===== config.mk =====
export PLATFORM = ihp-sg13g2
export DESIGN_NAME = plb_port_arbiter
export DESIGN_NICKNAME = d
export VERILOG_FILES = /design/src/rtl/plb_port_arbiter.sv
export SDC_FILE = /design/constraint.sdc
export NUM_CORES = 1
export LEC_CHECK = 0
export BUFFER_PORTS_ARGS = -buffer_cell sg13g2_buf_2
export CAP_MARGIN = 20
export CORE_AREA = 20 20 192 195
export DETAILED_ROUTE_END_ITERATION = 10
export DIE_AREA = 0 0 212 215
export PLACE_DENSITY = 0.66
export REMOVE_ABC_BUFFERS = 1
export SLEW_MARGIN = 0
export SYNTH_ARGS = -nofsm -noshare
export SYNTH_HDL_FRONTEND = slang
export SYNTH_HIERARCHICAL = 1
export SYNTH_SLANG_ARGS = --single-unit

===== constraint.sdc =====
create_clock -name clk_i -period 0.9 [get_ports clk_i]
set_input_delay 0.09 -clock clk_i [delete_from_list [all_inputs] [get_ports clk_i]]
set_output_delay 0.09 -clock clk_i [all_outputs]
set_load 0.03 [all_outputs]

===== src/rtl/plb_port_arbiter.sv =====
// plb_port_arbiter
// Shares one PLB cache MEM port (req/gnt/valid) between NUM_REQ requesters.
// Arbitration is round-robin with a lock that keeps the selection stable while
// the PLB stalls a request. An in-order ID FIFO records which requester owns
// each granted transaction so its response can be routed back.

module plb_port_arbiter #(
   parameter int NUM_REQ         = 2,
   parameter int DATA_WIDTH      = 64,
   parameter int ADDR_WIDTH      = 64,
   parameter int MAX_OUTSTANDING = 4,
   localparam int IDW            = (NUM_REQ > 1) ? $clog2(NUM_REQ) : 1,
   localparam int CW             = $clog2(MAX_OUTSTANDING + 1),
   localparam int BW             = DATA_WIDTH / 8
) (
   input  logic                          clk_i,
   input  logic                          rst_i,
   // requester side
   input  logic [NUM_REQ-1:0]            s_mem_req,
   output logic [NUM_REQ-1:0]            s_mem_gnt,
   output logic [NUM_REQ-1:0]            s_mem_valid,
   input  logic [NUM_REQ*ADDR_WIDTH-1:0] s_mem_addr,
   input  logic [NUM_REQ*DATA_WIDTH-1:0] s_mem_wdata,
   input  logic [NUM_REQ-1:0]            s_mem_we,
   input  logic [NUM_REQ*BW-1:0]         s_mem_be,
   output logic [NUM_REQ*DATA_WIDTH-1:0] s_mem_rdata,
   output logic [NUM_REQ-1:0]            s_mem_error,
   // PLB side
   output logic                          m_mem_req,
   input  logic                          m_mem_gnt,
   input  logic                          m_mem_valid,
   output logic [ADDR_WIDTH-1:0]         m_mem_addr,
   output logic [DATA_WIDTH-1:0]         m_mem_wdata,
   output logic                          m_mem_we,
   output logic [BW-1:0]                 m_mem_be,
   input  logic [DATA_WIDTH-1:0]         m_mem_rdata,
   input  logic                          m_mem_error,
   // status
   output logic [CW-1:0]                 outstanding_o,
   output logic                          spurious_err_o
);

   // FIFO pointer width; a depth of one still needs a one-bit pointer.
   localparam int PW = (MAX_OUTSTANDING > 1) ? $clog2(MAX_OUTSTANDING) : 1;
   localparam logic [CW-1:0] MAX_CNT   = CW'(MAX_OUTSTANDING);
   localparam logic [PW-1:0] LAST_SLOT = PW'(MAX_OUTSTANDING - 1);

   // ------------------------------------------------------------------
   // State
   // ------------------------------------------------------------------
   logic [IDW-1:0] rr_ptr_r;
   logic           lock_r;
   logic [IDW-1:0] sel_r;
   logic [CW-1:0]  count_r;
   logic [PW-1:0]  rd_ptr_r;
   logic [PW-1:0]  wr_ptr_r;
   logic           spurious_r;
   logic [IDW-1:0] id_fifo_r [MAX_OUTSTANDING];

   // ------------------------------------------------------------------
   // Combinational signals
   // ------------------------------------------------------------------
   logic [IDW-1:0] rr_winner_s;
   logic [IDW-1:0] winner_s;
   logic           full_s;
   logic           handshake_s;
   logic           pop_s;
   logic           spurious_rsp_s;
   logic [IDW-1:0] head_id_s;
   logic [PW-1:0]  rd_ptr_next_s;
   logic [PW-1:0]  wr_ptr_next_s;

   // Pointer increment that wraps at the FIFO depth (depth need not fill PW bits).
   function automatic logic [PW-1:0] ptr_inc(input logic [PW-1:0] ptr);
      logic [PW-1:0] nxt;
      if (ptr == LAST_SLOT) begin
         nxt = {PW{1'b0}};
      end else begin
         nxt = ptr + {{(PW-1){1'b0}}, 1'b1};
      end
      return nxt;
   endfunction

   // Round-robin (winner+1) mod NUM_REQ for the pointer after a handshake.
   function automatic logic [IDW-1:0] id_inc(input logic [IDW-1:0] id);
      logic [IDW-1:0] nxt;
      if (id == IDW'(NUM_REQ - 1)) begin
         nxt = {IDW{1'b0}};
      end else begin
         nxt = id + {{(IDW-1){1'b0}}, 1'b1};
      end
      return nxt;
   endfunction

   // Round-robin search starting at rr_ptr; the closest requesting index wins.
   always_comb begin
      rr_winner_s = rr_ptr_r;
      for (int k = NUM_REQ - 1; k >= 0; k--) begin : rr_search
         logic [IDW:0] sum_v;
         logic [IDW-1:0] idx_v;
         sum_v = {1'b0, rr_ptr_r} + (IDW+1)'(k);
         if (sum_v >= (IDW+1)'(NUM_REQ)) begin
            sum_v = sum_v - (IDW+1)'(NUM_REQ);
         end else begin
            sum_v = sum_v;
         end
         idx_v = sum_v[IDW-1:0];
         if (s_mem_req[idx_v]) begin
            rr_winner_s = idx_v;
         end else begin
            rr_winner_s = rr_winner_s;
         end
      end
   end

   // A locked selection overrides arbitration so a stalled request stays put.
   always_comb begin
      if (lock_r) begin
         winner_s = sel_r;
      end else begin
         winner_s = rr_winner_s;
      end
   end

   // Request forwarding and grant steering, zero-cycle path.
   always_comb begin
      full_s      = (count_r == MAX_CNT);
      m_mem_req   = s_mem_req[winner_s] & ~full_s;
      handshake_s = m_mem_req & m_mem_gnt;
      m_mem_addr  = {ADDR_WIDTH{1'b0}};
      m_mem_wdata = {DATA_WIDTH{1'b0}};
      m_mem_we    = 1'b0;
      m_mem_be    = {BW{1'b0}};
      s_mem_gnt   = {NUM_REQ{1'b0}};
      for (int i = 0; i < NUM_REQ; i++) begin
         if (winner_s == IDW'(i)) begin
            m_mem_addr   = s_mem_addr[i*ADDR_WIDTH +: ADDR_WIDTH];
            m_mem_wdata  = s_mem_wdata[i*DATA_WIDTH +: DATA_WIDTH];
            m_mem_we     = s_mem_we[i];
            m_mem_be     = s_mem_be[i*BW +: BW];
            s_mem_gnt[i] = handshake_s;
         end else begin
            s_mem_gnt[i] = 1'b0;
         end
      end
   end

   // Response routing: the FIFO head owns the response; rdata goes to everyone.
   always_comb begin
      head_id_s      = id_fifo_r[rd_ptr_r];
      pop_s          = m_mem_valid & (count_r != {CW{1'b0}});
      spurious_rsp_s = m_mem_valid & (count_r == {CW{1'b0}});
      s_mem_valid    = {NUM_REQ{1'b0}};
      s_mem_error    = {NUM_REQ{1'b0}};
      for (int i = 0; i < NUM_REQ; i++) begin
         if (pop_s && (head_id_s == IDW'(i))) begin
            s_mem_valid[i] = 1'b1;
            s_mem_error[i] = m_mem_error;
         end else begin
            s_mem_valid[i] = 1'b0;
            s_mem_error[i] = 1'b0;
         end
      end
      s_mem_rdata = {NUM_REQ{m_mem_rdata}};
   end

   // Next FIFO pointer values.
   always_comb begin
      if (pop_s) begin
         rd_ptr_next_s = ptr_inc(rd_ptr_r);
      end else begin
         rd_ptr_next_s = rd_ptr_r;
      end
      if (handshake_s) begin
         wr_ptr_next_s = ptr_inc(wr_ptr_r);
      end else begin
         wr_ptr_next_s = wr_ptr_r;
      end
   end

   // Arbitration state, lock, outstanding count and the sticky spurious flag.
   always_ff @(posedge clk_i) begin
      if (rst_i) begin
         rr_ptr_r   <= {IDW{1'b0}};
         lock_r     <= 1'b0;
         sel_r      <= {IDW{1'b0}};
         count_r    <= {CW{1'b0}};
         rd_ptr_r   <= {PW{1'b0}};
         wr_ptr_r   <= {PW{1'b0}};
         spurious_r <= 1'b0;
      end else begin
         rd_ptr_r <= rd_ptr_next_s;
         wr_ptr_r <= wr_ptr_next_s;

         if (handshake_s) begin
            rr_ptr_r <= id_inc(winner_s);
            lock_r   <= 1'b0;
         end else if (m_mem_req || (full_s && s_mem_req[winner_s])) begin
            // stalled by the PLB or by the outstanding limit: hold the choice
            lock_r <= 1'b1;
            sel_r  <= winner_s;
         end else begin
            lock_r <= lock_r;
         end

         if (handshake_s && !pop_s) begin
            count_r <= count_r + {{(CW-1){1'b0}}, 1'b1};
         end else if (pop_s && !handshake_s) begin
            count_r <= count_r - {{(CW-1){1'b0}}, 1'b1};
         end else begin
            count_r <= count_r;
         end

         if (spurious_rsp_s) begin
            spurious_r <= 1'b1;
         end else begin
            spurious_r <= spurious_r;
         end
      end
   end

   // ID FIFO storage: record the owner of each granted transaction.
   always_ff @(posedge clk_i) begin
      if (rst_i) begin
         for (int i = 0; i < MAX_OUTSTANDING; i++) begin
            id_fifo_r[i] <= {IDW{1'b0}};
         end
      end else if (handshake_s) begin
         id_fifo_r[wr_ptr_r] <= winner_s;
      end else begin
         id_fifo_r[wr_ptr_r] <= id_fifo_r[wr_ptr_r];
      end
   end

   assign outstanding_o  = count_r;
   assign spurious_err_o = spurious_r;

   plb_port_arbiter_chk #(
      .NUM_REQ         (NUM_REQ),
      .MAX_OUTSTANDING (MAX_OUTSTANDING),
      .CW              (CW)
   ) u_chk (
      .clk_i       (clk_i),
      .rst_i       (rst_i),
      .s_mem_gnt   (s_mem_gnt),
      .s_mem_valid (s_mem_valid),
      .count       (count_r)
   );

endmodule

// Structural invariants of the arbiter: at most one grant and one response
// per cycle, and the in-flight count never passes the limit.
module plb_port_arbiter_chk #(
   parameter int NUM_REQ         = 2,
   parameter int MAX_OUTSTANDING = 4,
   parameter int CW              = 3
) (
   input logic               clk_i,
   input logic               rst_i,
   input logic [NUM_REQ-1:0] s_mem_gnt,
   input logic [NUM_REQ-1:0] s_mem_valid,
   input logic [CW-1:0]      count
);

   localparam logic [CW-1:0] MAX_CNT = CW'(MAX_OUTSTANDING);

   a_gnt_onehot: assert property (@(posedge clk_i) disable iff (rst_i) $onehot0(s_mem_gnt));
   a_valid_onehot: assert property (@(posedge clk_i) disable iff (rst_i) $onehot0(s_mem_valid));
   a_count_limit: assert property (@(posedge clk_i) disable iff (rst_i) count <= MAX_CNT);

endmodule


==> flow_summary.json <==
{
  "status": "finished with violations",
  "violations": "setup timing",
  "grt_overflow_total": 0,
  "ir_drop_mv": 8.161,
  "initial_core_util_pct": 19.60,
  "grt_pass1_vias": 4431,
  "cts_buffers": 5,
  "critPathLaunch": "rr_ptr_r",
  "crit_end": "m_mem_addr[22]",
  "clockRootBuffer": "buf_8",
  "rsz0062_at_grt": "yes",
  "final_util_pct": 36.17,
  "nFillCells": 1858,
  "fanout_violations": 0,
  "hold_path_class": "primary input to flip-flop",
  "hpwl_um": 39690,
  "ys_seq_area_share_pct": 14.53,
  "synth_comb_area_leader": "multiplexers",
  "fin_ws_ns": -0.4395,
  "track_usage_pct": 11.90,
  "ys_seq_elements": 17,
  "slew_headroom_pct": 93.78,
  "core.rowCount": 45,
  "avgSynthCellArea_um2": 14.84,
  "first_pass_iters": 4,
  "final_max_slew_viol_count": 0,
  "rr_worst_depth": 8,
  "cp_max_fo": 8,
  "nNetsFinal": 1105,
  "report.power.total_w": 0.005617,
  "synth_cell_types": 32,
  "grt_start_max_net_pins": 9,
  "drc": 0,
  "fin_crit_sh_pct": 148.8,
  "ant_nets": 0,
  "cts_tree": "done",
  "finClkSkew_ns": 0.002752,
  "detail_route.wl_per_cell_um": 57.65,
  "drtIter0Drc": 182,
  "synthMuxAreaShare_pct": 45.73,
  "synth_xor_area_share_pct": 1.520,
  "vias": 4222,
  "path_clk_slew_ns": 0.03,
  "fin_cells": 761,
  "drive_gt1_share_pct": 66.75,
  "synthFlopType": "dfrbpq_1",
  "cts.path.max_buffers": 2,
  "cts_sinks": 17,
  "synth_area_mm2": 0.005730,
  "timing_worst_setup_path_type": "flip-flop to primary output",
  "diodes": 0,
  "leakagePower_nw": 1284,
  "whs_ns": 0.1523,
  "rrSetupSlack_ns": -0.27,
  "avgViaCountPerCell": 5.548,
  "pin_count": 621,
  "postCtsHoldBufs": 0,
  "clock_latency_ns": 0.14,
  "period_needed_ns": 1.339,
  "power_density_mw_per_mm2": 531.3,
  "end_kind": "primary output",
  "htree_levels": 2,
  "dieArea_mm2": 0.04558,
  "synth_cells": 386,
  "hold_viol": 0,
  "r2r_start": "rr_ptr_r",
  "port_buffers": 428,
  "fmax_mhz": 746.6,
  "synth_compound_area_share_pct": 2.659,
  "critical_path_required_ns": 0.81,
  "worstSetupStartpointType": "flip-flop",
  "finalSetupViolations": 158,
  "worstPathArrival_ns": 1.25,
  "setup-tns-final_ns": -57.83,
  "worst_pin_slew_ns": 0.1559,
  "yosys_warnings": 3,
  "grt_first_pass_wirelength_um": 52940,
  "synthSimpleGateAreaFrac_pct": 7.030,
  "dieHeight_um": 215,
  "routed_wirelength_um": 43870,
  "tapCellCount": 0,
  "r2r_end": "id_fifo_r[0]",
  "die_x_um": 212,
  "dp.cells": 735,
  "antenna_found_initial": 0,
  "core-area_mm2": 0.02923,
  "maxCapViolations": 0,
  "syn2layout_area_growth_pct": 84.52,
  "place_congestion": 0.6834
}
stage by stage:
stage,cell area (um2),setup slack [ns]
6_report,10570,-0.4395
5_1_grt,10570,-0.5281
4_1_cts,10110,-0.4664
3_5_place_dp,8952,-0.3860
3_3_place_gp,8952,-0.3669
2_1_floorplan,4262,-5.428
area by class of cell:
class	count	area [um2]	share of cell area [%]
Multi-Input combinational cell	210	3322	31.42
Clock inverter	3	16.33	0.1545
Inverter	8	43.55	0.4119
Sequential cell	17	836.4	7.911
Tie cell	17	123.4	1.167
Timing Repair Buffer	501	6113	57.82
Clock buffer	5	117.9	1.115
layout by cell type, fill, tap and decap left out, drive strengths merged:
master / count
xnor2: 4
nor2: 13
nor2b: 5
nor3: 7
and2: 5
inv: 11
buf: 506
dfrbpq: 17
a21oi: 6
nand2b: 4
nand4: 2
xor2: 2
mux4: 1
a22oi: 1
nand2: 6
tiehi: 17
o21ai: 6
a221oi: 1
a21o: 1
mux2: 142
nand3: 3
and3: 1
critical path, stage by stage, from the launching register on:
cell and delay [ns]:
dfrbpq_2 0.18, nor2b_2 0.10, o21ai_1 0.06, o21ai_1 0.15
buf_8 0.15, buf_16 0.09, buf_16 0.07, mux2_2 0.20
buf_8 0.10
where the power goes:
part,internal (W),total (W),switching (W)
combinational,0.00208,0.00377,0.00169
clock,0.000418,0.000640,0.000221
sequential,0.00117,0.00121,0.0000383
cell families (layout without fill, tap and decap cells):
kind of cell / after synthesis / count (layout)
buf+inv: 158 / 517
mux: 143 / 143
simple gates: 46 / 46
flops: 17 / 17
compound gates: 15 / 15
xor+xnor: 6 / 6
other cells: 1 / 17
Yosys cell counts (3+ instances only):
| cell type | number | area share, % |
|---|---|---|
| nand3_1 | 3 | 0.47 |
| buf_1 | 128 | 16 |
| buf_16 | 8 | 6.3 |
| a21oi_1 | 5 | 0.79 |
| mux2_2 | 3 | 1.0 |
| nor3_1 | 7 | 1.1 |
| xnor2_1 | 4 | 1.0 |
| nand2_1 | 5 | 0.63 |
| o21ai_1 | 6 | 0.95 |
| nor2_1 | 12 | 1.5 |
| nand2b_1 | 4 | 0.63 |
| dfrbpq_1 | 17 | 15 |
| mux2_1 | 139 | 44 |
| and2_1 | 4 | 0.63 |
| buf_8 | 11 | 4.5 |
| nor2b_1 | 4 | 0.63 |
| inv_1 | 8 | 0.76 |
layer usage:
layer | GRT usage, % | wire length, um | vias to the layer above
Metal4 | 1.098 | 1457 | 47
Metal2 | 25.11 | 20450 | 2096
Metal3 | 18.77 | 19010 | 145
Metal1 | - | - | 1934
Metal5 | 3.092 | 2961 | -
timing repair:
item                                    4_1_cts  5_1_grt
pin swaps                                     7        9
setup buffers                                 9       10
hold endpoints to repair                      0        0
endpoints found under the setup margin      160      160
gates cloned                                  0        0
resized for setup                           170       40
worst min path at each step:
stage,from,end,slack (ns),depth (start not counted)
finish,rst_i,outstanding_o[0],0.15,2
global route,rst_i,wr_ptr_r[0],0.17,2
CTS,rst_i,outstanding_o[0],0.14,2
detailed placement,m_mem_rdata[46],s_mem_rdata[46],0.18,0
global placement,m_mem_rdata[46],s_mem_rdata[46],0.18,0
floorplan,rst_i,rr_ptr_r,0.14,1
Power figures use the tool's default switching activity.
